[config.mk]
export PLATFORM = asap7
export DESIGN_NAME = tt_um_emern_spi_host
export DESIGN_NICKNAME = d
export VERILOG_FILES = /design/src/rtl/tt_um_emern_spi_host.sv
export SDC_FILE = /design/constraint.sdc
export NUM_CORES = 1
export LEC_CHECK = 0
export CORE_UTILIZATION = 55
export CORNER = BC
export DETAILED_ROUTE_END_ITERATION = 7
export DONT_BUFFER_PORTS = 1
export PLACE_DENSITY = 0.82
export SYNTH_ARGS = -nofsm -noshare
export SYNTH_HDL_FRONTEND = slang
export SYNTH_SLANG_ARGS = --single-unit
[constraint.sdc]
# times in ps, capacitances in fF
create_clock -name clk -period 361 [get_ports clk]
set_input_delay 36.1 -clock clk [delete_from_list [all_inputs] [get_ports clk]]
set_output_delay 36.1 -clock clk [all_outputs]
set_load 5 [all_outputs]
[src/rtl/tt_um_emern_spi_host.sv]
// SPI mode-0 host: sends len-byte transactions MSB-first under one CS assertion
// and returns every received byte, optionally gated by the GPU INT line.
module tt_um_emern_spi_host #(
  parameter int CLK_DIV  = 2,
  parameter int LEN_W    = 4,
  parameter int CS_GUARD = 2
) (
  input  logic             clk,
  input  logic             rst_n,
  input  logic             start,
  input  logic [LEN_W-1:0] len,
  input  logic             wait_int,
  output logic             busy,
  input  logic [7:0]       tx_data,
  input  logic             tx_valid,
  output logic             tx_ready,
  output logic [7:0]       rx_data,
  output logic             rx_valid,
  output logic             done,
  output logic             cs_out,
  output logic             sck_out,
  output logic             mosi_out,
  input  logic             miso_in,
  input  logic             int_in
);

  localparam int DIV_W = $clog2(CLK_DIV) + 1;
  localparam int GRD_W = $clog2(CS_GUARD) + 1;

  typedef enum logic [2:0] {
    IDLE, WAIT_INT, LOAD, GUARD_S, SHIFT, GUARD_E, FINISH
  } state_t;

  state_t           state;
  logic [LEN_W-1:0] remain;
  logic [2:0]       bit_cnt;
  logic [DIV_W-1:0] div;
  logic [GRD_W-1:0] gcnt;
  logic             int_meta;
  logic             int_sync;
  logic [6:0]       tx_sh;
  logic [7:0]       rx_sh;

  logic handshake;
  logic tick;
  logic rise;
  logic fall;

  always_comb begin
    handshake = (state == LOAD) && tx_valid && tx_ready;
    tick      = (state == SHIFT) && (div == DIV_W'(CLK_DIV - 1));
    rise      = tick && !sck_out;
    fall      = tick && sck_out;
  end

  always_ff @(posedge clk or negedge rst_n) begin
    if (!rst_n) begin
      state    <= IDLE;
      busy     <= 1'b0;
      tx_ready <= 1'b0;
      rx_valid <= 1'b0;
      done     <= 1'b0;
      rx_data  <= 8'h00;
      cs_out   <= 1'b1;
      sck_out  <= 1'b0;
      mosi_out <= 1'b0;
      remain   <= '0;
      bit_cnt  <= '0;
      div      <= '0;
      gcnt     <= '0;
      int_meta <= 1'b0;
      int_sync <= 1'b0;
    end else begin
      int_meta <= int_in;
      int_sync <= int_meta;
      rx_valid <= 1'b0;
      done     <= 1'b0;
      case (state)
        IDLE: begin
          if (start && (len != '0)) begin
            remain <= len;
            busy   <= 1'b1;
            if (wait_int) begin
              state <= WAIT_INT;
            end else begin
              state    <= LOAD;
              tx_ready <= 1'b1;
            end
          end
        end
        WAIT_INT: begin
          if (int_sync) begin
            state    <= LOAD;
            tx_ready <= 1'b1;
          end
        end
        LOAD: begin
          // CS still high here means this is the first byte of the transaction
          if (handshake) begin
            tx_ready <= 1'b0;
            mosi_out <= tx_data[7];
            bit_cnt  <= '0;
            div      <= '0;
            if (cs_out) begin
              cs_out <= 1'b0;
              gcnt   <= '0;
              state  <= GUARD_S;
            end else begin
              state <= SHIFT;
            end
          end
        end
        GUARD_S: begin
          if (gcnt == GRD_W'(CS_GUARD - 1)) begin
            gcnt  <= '0;
            state <= SHIFT;
          end else begin
            gcnt <= gcnt + 1'b1;
          end
        end
        SHIFT: begin
          if (tick) begin
            div     <= '0;
            sck_out <= ~sck_out;
            if (fall) begin
              if (bit_cnt == 3'd7) begin
                rx_data  <= rx_sh;
                rx_valid <= 1'b1;
                bit_cnt  <= '0;
                remain   <= remain - 1'b1;
                if (remain == LEN_W'(1)) begin
                  gcnt  <= '0;
                  state <= GUARD_E;
                end else begin
                  tx_ready <= 1'b1;
                  state    <= LOAD;
                end
              end else begin
                bit_cnt  <= bit_cnt + 1'b1;
                mosi_out <= tx_sh[6];
              end
            end
          end else begin
            div <= div + 1'b1;
          end
        end
        GUARD_E: begin
          if (gcnt == GRD_W'(CS_GUARD - 1)) begin
            gcnt   <= '0;
            cs_out <= 1'b1;
            done   <= 1'b1;
            state  <= FINISH;
          end else begin
            gcnt <= gcnt + 1'b1;
          end
        end
        FINISH: begin
          busy  <= 1'b0;
          state <= IDLE;
        end
        default: state <= IDLE;
      endcase
    end
  end

  // Shift registers carry data only; their contents are don't-care outside a transfer
  always_ff @(posedge clk) begin
    if (handshake) begin
      tx_sh <= tx_data[6:0];
    end else if (fall && (bit_cnt != 3'd7)) begin
      tx_sh <= {tx_sh[5:0], 1'b0};
    end
    if (rise) begin
      rx_sh <= {rx_sh[6:0], miso_in};
    end
  end

endmodule

Yosys cells after proc, flatten, opt, wreduce, memory -nomap -nowiden
Cells that the tools add are included.

word-level totals
  bits in registers = 46
  output and inout port bits = 15
  input bits = 19
  logic and storage cells = 134

cells by class
  muxes and demuxes = 59
  equality and inequality tests = 24
  bitwise operators = 1
  add/subtract/negate cells = 4
  reductions and logical operators = 29

operators with widths
  kind                                                 number
  two-way mux 3 bit                                    14
  != test 2 bit, second input constant                 11
  two-way mux 1 bit                                    20
  two-way mux 2 bit                                    10
  case mux 3 bit (6 select lines)                      1
  two-way mux 4 bit                                    4
  two-way mux 7 bit                                    2
  equality test 3 bit, second input constant           4
  AND reduction 5 bit                                  2
  nonzero test 2 bit                                   5
  AND reduction 9 bit                                  1
  case mux 4 bit (2 select lines)                      1
  AND reduction 4 bit                                  2
  AND reduction 8 bit                                  1
  nonzero test 4 bit                                   2
  logical AND 1 bit                                    7
  AND reduction 7 bit                                  1
  equality test 3 x 2 -> 1 bit, second input constant  2
  case mux 1 bit (2 select lines)                      3
  case mux 2 bit (3 select lines)                      1
  case mux 3 bit (2 select lines)                      1
  AND reduction 2 bit                                  3
  adder 2 x 1 -> 2 bit, second input constant          2
  equality test 2 x 1 -> 1 bit, second input constant  2
  14 further kinds                                     15

Logic depth before layout (Yosys ltp)
Gate-level depths: netlist (run 1).

  depth in word-level cells = 6
  gate-level depth with buffers = 8
  gate-level depth less buffers = 6

Least setup slack after synthesis (run 1)
No wires, ideal clock.

  path type = reg2reg
  start point = register bit_cnt[0]
  end point = register state[2]
  library setup time = 5.9 ps
  data arrival time = 214.8 ps
  stages on the path, launching flop included = 9
  clock period less this slack = 220.7 ps
  setup slack = 140.3 ps
  data required time = 355.1 ps
  buffers on the path = 2
  path through = DFFASRHQNx1 > BUFx6f > OR3x1 > BUFx6f > OR5x1 > AND3x2 > OR4x1 > OR3x1 > OA211x2

between the ends
  cells in the longest elaborated chain, start to end = 3

RTL lines
  what                                     line  source
  from (decl)                              36    logic [2:0] bit_cnt;
  from (signal assigned)                   139   bit_cnt <= bit_cnt + 1'b1;
  equality test 3 bit                      126   if (bit_cnt == 3'd7) begin
  != test 2 x 1 -> 1 bit (no source line)  -
  AND reduction 8 bit (no source line)     -
  to (signal assigned)                     133   state <= GUARD_E;
  to (signal assigned)                     136   state <= LOAD;
  to (signal assigned)                     152   state <= FINISH;
  to (decl)                                34    state_t state;

No other way between the ends.
A chain may end at the register's enable or synchronous reset.

Worst setup path in the final report (run 1)
  start point = register state[2]
  end point = register rx_sh[0]

between the ends
  cells in the longest elaborated chain, start to end = 3

RTL lines
  what                    line  source
  from (signal assigned)  58    state <= IDLE;
  from (signal assigned)  84    state <= WAIT_INT;
  from (signal assigned)  86    state <= LOAD;
  equality test 3 bit     51    tick = (state == SHIFT) && (div == DIV_W'(CLK_DIV - 1));
  logical AND 1 bit       51
  logical AND 1 bit       52    rise = tick && !sck_out;
  to (signal assigned)    174   rx_sh <= {rx_sh[6:0], miso_in};
  to (decl)               42    logic [7:0] rx_sh;

No other way between the ends.

==> results.toml, run 1 <==
[grt]
grt_max_degree = 32
grt_pass1_wl_microns = 920
overflow = 0
track_usage_pct = 7.21
grt_pass1_vias = 2052

[setup_path]
cp_common_cell = "NOR2x1"
criticalPathCategory = "reg2reg"
path_max_fanout = 14
reg2regPathDepth = 6
start_kind = "flop"
r2r_slack_ps = 92
cpPeakStageDelay_ps = 75
cp_data_required_time_ps = 394
endpoint_kind = "flop"
crit_chain = "INVx1, NAND2x1, NOR2x1, AND2x2, NOR2x1, AO21x1"
worstPathArrival_ps = 303
slowest_stage = "DFFASRHQNx1"
timing.rr.start = "state[2]$_DFFE_PN0P_"
regToRegEndpoint = "rx_sh[0]$_DFFE_PP_"
cp-endpoint = "rx_sh[0]$_DFFE_PP_"
cp-startpoint = "state[2]$_DFFE_PN0P_"

[detailed_routing]
dr.pass1.iters = 3
drc = 0
drt_iter0_drc = 60
postRouteWirelength_microns = 568
vias = 2301
wire_per_inst_microns = 1.65
viasPerCell = 6.67
ant_nets = 0

[sta]
clock_skew_ps = 4.32
setup_viol = 0
hold-worst-slack_ps = 4.64
hold_viol = 0
timing.fmax_mhz = 3710
setup_tns_ps = 0
final.setup.worst_slack_ps = 91.5
slew_headroom_pct = 69.2
worst_pin_slew_ps = 98.7
rsz0062_at_grt = "no"
period_needed_ps = 269
slew_viol_final = 0
final.period_utilization_pct = 74.6

[power]
peakVddDrop_mv = 4.49
p_total_uw = 807
switching_share_pct = 41.5
p_int_uw = 472
sequentialPowerShare_pct = 39.4
switchingPower_uw = 335
p_per_area_nw_per_um2 = 21400
clkPwrFrac_pct = 11.0
comb_power_share_pct = 49.6
p_leak_uw = 0.0182

[outcome]
status = "finished, final reports clean"

[clocking]
clk_pin_slew_worst_paths_ps = 32
clockRootBuffer = "BUFx2"
cts_buffers = 5
htree_levels = 2
clk_latency_ps = 41
cts.path.max_buffers = 2
postCtsSetupBuffers = 0
cts_resized = 0
cts_tree = "done"
cts_sinks = 46

[placement]
gp_congestion = 0.506
dp_slack_ps = 95.2
hpwl_microns = 414
port_buffers = 0

[floorplan]
fp.dieW_microns = 9.89
dieArea_sq_um = 97.8
dieHeight_microns = 9.89
num_rows = 28
pin_count = 34
core_sq_um = 59.2
initial_core_util_pct = 57.8

[synth]
yosysTopAreaCellShare_pct = 34.3
synth_most_common_cell = "INVx1"
synth_area_leaders = "DFFASRHQNx1, DFFHQNx1, NAND2x1"
synth_ff_type = "DFFASRHQNx1"
ys_ff_latch = 46
yosysTopAreaCell = "DFFASRHQNx1"
ys_seq_area_share_pct = 47.1
synth_cells = 249
synth_cell_types = 29
ys_warn_count = 1
yosys-top-cells-count = "INVx1, DFFASRHQNx1, NAND2x1"
syn_area_sq_um = 34.2
async_reset_ff_share_pct = 67.4
synth_area_per_cell_sq_um = 0.137

[layout]
area_growth_pct = 10.3
fin_util_pct = 63.8
nets = 307
layout-drive-gt1-share_pct = 22.8
diodes = 0

[hold_path]
min_path_type = "in2reg"

[flow_run]
max_cap_violations = 0
[state kept, by name, indices dropped and copies added (netlist names), 2 cells and up]
| signal | flops |
|---|---|
| tx_sh | 7 |
| remain | 4 |
| bit_cnt | 3 |
| state | 3 |
| div | 2 |
| rx_data | 8 |
| rx_sh | 8 |
| gcnt | 2 |
[critical path: cells and delay by family, from the launching register on]
family | cells | cell delay, ps
buffers and inverters | 1 | 49
and+or+nand+nor | 4 | 122
DFF | 1 | 75
AOI/OAI and AO/OA | 1 | 12
[cell usage in the layout (no fill, tap or decap)]
cell type / instances
AND3x1: 8
NAND2x1: 23
AND3x2: 1
INVx1: 38
AOI22x1: 1
XNOR2x2: 1
XOR2x2: 1
AO221x1: 2
AND5x1: 2
INVx3: 1
OR5x1: 2
AND2x2: 12
OA21x2: 17
AND4x2: 1
NOR2x1: 7
INVx4: 1
AOI21x1: 11
BUFx2: 18
OR3x1: 9
OR4x1: 7
OAI21x1: 9
NOR2x2: 1
DFFASRHQNx1: 31
BUFx3: 1
DFFHQNx1: 15
OA211x2: 11
AO22x1: 4
AO32x1: 2
TIEHIx1: 31
AO21x1: 21
[kinds of logic (layout without fill, tap and decap cells)]
logic type,Yosys count,in the layout,share of synthesized area [%]
XOR/XNOR,2,2,0.937
AO/OA/AOI/OAI,78,78,24.5
buffers and inverters,49,59,7.71
other,1,31,0.128
AND/OR/NAND/NOR,73,73,19.6
flip-flops,46,46,47.1
[area by class of cell]
cell class | count | area (sq um)
multi-input cells | 153 | 15.4
tie cells | 31 | 1.36
clock inverters | 2 | 0.160
fillers | 323 | 21.4
clock buffers | 6 | 0.437
inverters | 38 | 1.66
repair buffers | 13 | 0.962
well taps | 56 | 1.63
flip-flops and latches | 46 | 16.1
[per-stage QoR]
step / cell area (sq um) / instances
after CTS: 37.7 / 344
after floorplan: 35.5 / 279
after global placement: 36.3 / 325
final: 37.7 / 345
after global routing: 37.7 / 345
after detailed placement: 36.3 / 325
[layer usage]
metal / track usage (%) / routed length, microns
M2: 16.1 / 207
M3: 13.4 / 268
M4: 2.81 / 57
M5: 3.23 / 35
M6: 0 / 0
M7: 0 / 0
[power by group through the flow]
stage | combinational [uW] | clock, uW | sequential, uW
2_1_floorplan | 394 | 0 | 305
3_3_place_gp | 390 | 0 | 323
3_5_place_dp | 393 | 0 | 324
4_1_cts | 399 | 90.1 | 318
5_1_grt | 417 | 95.8 | 322
6_report | 401 | 88.6 | 318
[worst min path at each step]
stage / to / from / cells after the start
final: remain[3]$_DFFE_PN0P_ / len[3] / 2
after global routing: remain[3]$_DFFE_PN0P_ / len[3] / 2
after CTS: int_meta$_DFF_PN0_ / int_in / 2
after detailed placement: cs_out$_DFFE_PN1P_ / rst_n / 0
after global placement: rx_data[1]$_DFFE_PN0P_ / rst_n / 0
after floorplan: cs_out$_DFFE_PN1P_ / rst_n / 0
[timing repair]
action                                  4_1_cts  5_1_grt
endpoints found under the setup margin        0        0
hold buffers                                 11        1
endpoints found under the hold margin        40        1
Note: power is estimated with default switching activity, not from simulation.
==> run 2: changes to the inputs <==
==> constraint.sdc (replaced) <==
# times in ps, capacitances in fF
create_clock -name clk -period 255 [get_ports clk]
set_input_delay 25.5 -clock clk [delete_from_list [all_inputs] [get_ports clk]]
set_output_delay 25.5 -clock clk [all_outputs]
set_load 5 [all_outputs]
==> run 2 against run 1 <==
  * Utilization increased by 2.9 points
  * Sequential power up 38%
  * Cell count grew 6.1%
==> results.toml, run 2 (same netlist as run 1, synthesis figures left out) <==
[outcome]
status = "finished, final reports clean"

[clocking]
clk_pin_slew_worst_paths_ps = 31
cts_buffers = 5
clockRootBuffer = "BUFx2"
htree_levels = 2
cts_sinks = 46
cts.path.max_buffers = 2
cts_resized = 0
clk_latency_ps = 42
cts_tree = "done"

[grt]
grt_pass1_wl_microns = 955
grt_max_degree = 32
overflow = 0
grt_pass1_vias = 2121
track_usage_pct = 7.53

[floorplan]
dieHeight_microns = 9.89
fp.dieW_microns = 9.89
core_sq_um = 59.2
initial_core_util_pct = 57.8
num_rows = 28
dieArea_sq_um = 97.8
pin_count = 34

[detailed_routing]
wire_per_inst_microns = 1.59
postRouteWirelength_microns = 583
drc = 0
vias = 2368
viasPerCell = 6.47
drt_iter0_drc = 62
dr.pass1.iters = 2
ant_nets = 0

[sta]
final.period_utilization_pct = 90.5
setup_tns_ps = 0
clock_skew_ps = 4.44
setup_viol = 0
period_needed_ps = 231
timing.fmax_mhz = 4330
rsz0062_at_grt = "no"
slew_headroom_pct = 69.4
hold-worst-slack_ps = 3.46
slew_viol_final = 0
worst_pin_slew_ps = 98.0
hold_viol = 0

[placement]
hpwl_microns = 433
port_buffers = 0
post-place-cells = 333
gp_congestion = 0.519

[layout]
layout-drive-gt1-share_pct = 28.1
final_cells = 366
nets = 328
multi_input_area_sq_um = 15.4
seqCellArea_sq_um = 16.1
fin_util_pct = 66.7
final_common_cell = "INVx1"
diodes = 0
area_growth_pct = 15.4
layout_common_cells = "INVx1, DFFASRHQNx1, TIEHIx1"
fillCellCount = 317
top_regs = "rx_data (8), rx_sh (8), tx_sh (7)"

[power]
peakVddDrop_mv = 6.96
p_leak_uw = 0.0197
p_per_area_nw_per_um2 = 30900

[setup_path]
cp_data_required_time_ps = 296
worstPathArrival_ps = 272
path_max_fanout = 11
criticalPathCategory = "reg2reg"
endpoint_kind = "flop"
start_kind = "flop"

[hold_path]
min_path_type = "in2reg"

[flow_run]
max_cap_violations = 0
-- run 2: worst paths after layout --
kind	from	to	slack, ps	cells after the start
worst max-delay path	state[1]$_DFFE_PN0P_	tx_sh[1]$_DFFE_PP_	24	7
worst min-delay path	int_in	int_meta$_DFF_PN0_	3	3
worst max register to register	state[1]$_DFFE_PN0P_	tx_sh[1]$_DFFE_PP_	24	7
worst min register to register	int_meta$_DFF_PN0_	int_sync$_DFF_PN0_	33	1
max in group asynchronous	rst_n	cs_out$_DFFE_PN1P_	200	2
min in group asynchronous	rst_n	rx_data[5]$_DFFE_PN0P_	9	2
-- run 2: routing by layer --
| metal | track usage, % | vias to the layer above | routed length [microns] |
|---|---|---|---|
| M2 | 16.0 | 1253 | 208 |
| M4 | 2.52 | 35 | 56 |
| M7 | 0 | - | 0 |
| M6 | 0 | 0 | 0 |
| M5 | 3.57 | 0 | 36 |
| M3 | 14.8 | 147 | 282 |
| M1 | - | 933 | - |
-- run 2: cell type report --
class                   instances  area share [%]
flip-flops and latches         46            40.8
clock buffers                   6            1.37
multi-input cells             153            39.0
well taps                      56            4.14
repair buffers                 34            6.61
tie cells                      31            3.43
clock inverters                 2           0.369
inverters                      38            4.21
-- run 2: through the flow --
stage	total power [uW]	setup WS, ps	area, sq um
global route	1260	16.2	39.5
CTS	1220	25.5	39.5
global placement	1030	39.0	37.0
floorplan	988	34.3	35.5
finish	1220	24.3	39.5
detailed placement	1040	37.2	37.0
-- run 2: worst max-delay path: stages (launching register included) --
cell and delay (ps):
DFFASRHQNx1 63, AND2x2 27, AND2x2 25, AOI22x1 21
NAND2x1 26, OA211x2 38, AO21x1 16, BUFx2 13
-- run 2: what timing repair did --
| action | in CTS | in global routing |
|---|---|---|
| hold buffers | 25 | 0 |
| setup endpoints to repair | 0 | 0 |
| setup buffers | 0 | 0 |
| endpoints found under the hold margin | 44 | 0 |
-- run 2: where the power goes --
group | internal [uW] | switching [uW] | total [uW] | leakage, uW
combinational | 314 | 326 | 640 | 0.0137
clock | 48.9 | 88.5 | 137 | 0.000468
sequential | 364 | 76.7 | 440 | 0.00551
==> run 3: changes to the inputs <==
--- a/config.mk
+++ b/config.mk
@@ -5,6 +5,8 @@
 export SDC_FILE = /design/constraint.sdc
 export NUM_CORES = 1
 export LEC_CHECK = 0
+export ABC_AREA = 1
+export CORE_MARGIN = 1.2
 export CORE_UTILIZATION = 55
 export CORNER = BC
 export DETAILED_ROUTE_END_ITERATION = 7
==> run 3 against run 2 <==
  * Utilization is 2.6 points lower
  * Via count is 2.1% lower
  * Combinational power is 17% higher
  * Critical path depth is 2 higher
  * Worst setup slack worse by 7.4 ps
  * Power is 14% higher
  * Clock skew is 0.32 ps higher
  * First-iteration DRC count is 56% lower
  * Sequential power is 11% higher
  * Non-clock buffer count is 9 lower
  * Critical path type unchanged
  * Critical endpoint is now tx_sh[3]$_DFFE_PP_
==> results.toml, run 3 <==
[detailed_routing]
vias = 2318
postRouteWirelength_microns = 586
dr.pass1.iters = 4
viasPerCell = 5.91
wire_per_inst_microns = 1.49
ant_nets = 0
drt_iter0_drc = 27
drc = 0

[floorplan]
initial_core_util_pct = 56.9
fp.dieW_microns = 10.7
num_rows = 30
dieHeight_microns = 10.7
core_sq_um = 66.5
dieArea_sq_um = 114
pin_count = 34

[placement]
dpl_cell_area_sq_um = 40.5
port_buffers = 0
hpwl_microns = 448
gp_congestion = 0.558

[synth]
async_reset_ff_share_pct = 67.4
ys_seq_area_share_pct = 42.7
synth_comb_area_leader = "simple AND/OR/NAND/NOR gates"
synthAdderAreaFrac_pct = 0.347
ys_warn_count = 1
ys_ff_latch = 46
yosysTopAreaCell = "DFFASRHQNx1"
synth_ff_type = "DFFASRHQNx1"
synth_area_leaders = "DFFASRHQNx1, DFFHQNx1, NOR2x1"
yosys-top-cells-count = "INVx1, NOR2x1, NAND2x1"
syn_area_sq_um = 37.8
synth_compound_area_share_pct = 18.4
synth_cell_types = 35
synth_cells = 277
synth-xor-area-share_pct = 2.12
synth_area_per_cell_sq_um = 0.136
synth-simple-area-share_pct = 27.8
yosysTopAreaCellShare_pct = 31.1
synth_most_common_cell = "INVx1"

[setup_path]
cp_num_buf_inv = 4
endpoint_kind = "flop"
path_max_fanout = 13
crit_family = "flip-flops"
cp_data_required_time_ps = 296
crit_cells = 9
reg2regPathDepth = 9
slowest_stage = "DFFASRHQNx1"
start_kind = "flop"
cp_common_cell = "INVx4"
worstPathArrival_ps = 279
cpPeakStageDelay_ps = 75
criticalPathCategory = "reg2reg"
crit_chain = "INVx8, NAND3x2, INVx5, NAND2x2, INVx4, AOI21x1, INVx4, NAND2x1, OAI21x1"

[sta]
worst_pin_slew_ps = 100
slew_headroom_pct = 68.7
slew_viol_final = 0
timing.fmax_mhz = 4200
setup_tns_ps = 0
final.period_utilization_pct = 93.4
rsz0062_at_grt = "no"
setup_viol = 0
hold_viol = 0
clock_skew_ps = 4.76
period_needed_ps = 238

[grt]
overflow = 0
grt_pass1_vias = 2271
track_usage_pct = 6.80
grt_max_degree = 32
grt_pass1_wl_microns = 1010

[layout]
layout_common_cells = "INVx1, NOR2x1, NAND2x1"
final_common_cell = "INVx1"
fillCellCount = 374
top_regs = "rx_data (8), rx_sh (8), tx_sh (7)"
seqCellArea_sq_um = 16.1
layout-drive-gt1-share_pct = 20.8
nets = 350
fin_area_sq_um = 42.6
area_growth_pct = 12.8
multi_input_area_sq_um = 18.4
diodes = 0

[clocking]
cts_buffers = 5
clk_latency_ps = 42
htree_levels = 2
cts_hold_buffers = 18
cts_resized = 0
postCtsSetupBuffers = 0
cts_tree = "done"
clockRootBuffer = "BUFx2"
cts.path.max_buffers = 2
clk_pin_slew_worst_paths_ps = 32
cts_sinks = 46

[power]
p_per_area_nw_per_um2 = 32600
p_leak_uw = 0.0213
peakVddDrop_mv = 7.49
p_total_uw = 1390

[hold_path]
worstHoldPathCells = 5
min_path_type = "in2reg"

[flow_run]
max_cap_violations = 0

[outcome]
status = "finished, final reports clean"
run 3: changes by cell type in the layout (fill, tap and decap cells not counted), sizes merged, moves of 8 or more:
cell / delta
OAI21: +10
OR3: -9
BUF: -8
NAND2: +18
NOR2: +31
OA21: -8
INV: +8
OA211: -11
run 3: tightest hold or removal path: cells and delay by family:
family	cells	cell delay, ps
buffers and inverters	1	4
and+or+nand+nor	3	23
AOI/OAI and AO/OA	1	7
run 3: metrics by stage:
step	util (%)	hold slack, ps	cells	setup slack, ps
after CTS	64.1	3.02	392	20.4
final	64.1	4.22	392	16.9
after detailed placement	61.0	9.60	366	18.2
after global placement	61.0	9.65	366	23.1
after floorplan	-	-0.292	307	53.4
after global routing	64.1	2.03	392	9.59
run 3: metal layers:
layer	track usage, %	wire length (microns)	up-vias
M1	-	-	938
M2	14.2	214	1257
M3	14.1	291	92
M4	2.37	45	31
M5	2.46	36	0
M6	0	0	0
M7	0	0	-
run 3: area by class of cell:
class | instances | share of cell area [%]
inverters | 47 | 5.44
clock buffers | 7 | 1.57
repair buffers | 25 | 4.51
tie cells | 31 | 3.18
multi-input cells | 175 | 43.1
flip-flops and latches | 46 | 37.8
well taps | 60 | 4.10
clock inverters | 1 | 0.239
run 3: where the power goes:
group	switching, uW	internal [uW]	total (uW)
registers	106	382	488
logic	435	312	748
clock network	90.7	62.0	153
run 3: worst paths after layout:
kind	from	endpoint	slack (ps)
min in group asynchronous	rst_n	busy$_DFFE_PN0P_	9
max in group asynchronous	rst_n	cs_out$_DFFE_PN1P_	203
worst min-delay path	wait_int	state[1]$_DFFE_PN0P_	4
worst max register to register	state[1]$_DFFE_PN0P_	tx_sh[3]$_DFFE_PP_	17
worst max-delay path	state[1]$_DFFE_PN0P_	tx_sh[3]$_DFFE_PP_	17
worst min register to register	int_meta$_DFF_PN0_	int_sync$_DFF_PN0_	31
run 3: kinds of logic after synthesis:
| kind of cell | after synthesis |
|---|---|
| and+or+nand+nor | 105 |
| AOI/OAI and AO/OA | 64 |
| buffers and inverters | 55 |
| adders and majority gates | 1 |
| DFF | 46 |
| xor gates and xnor gates | 5 |
| other | 1 |
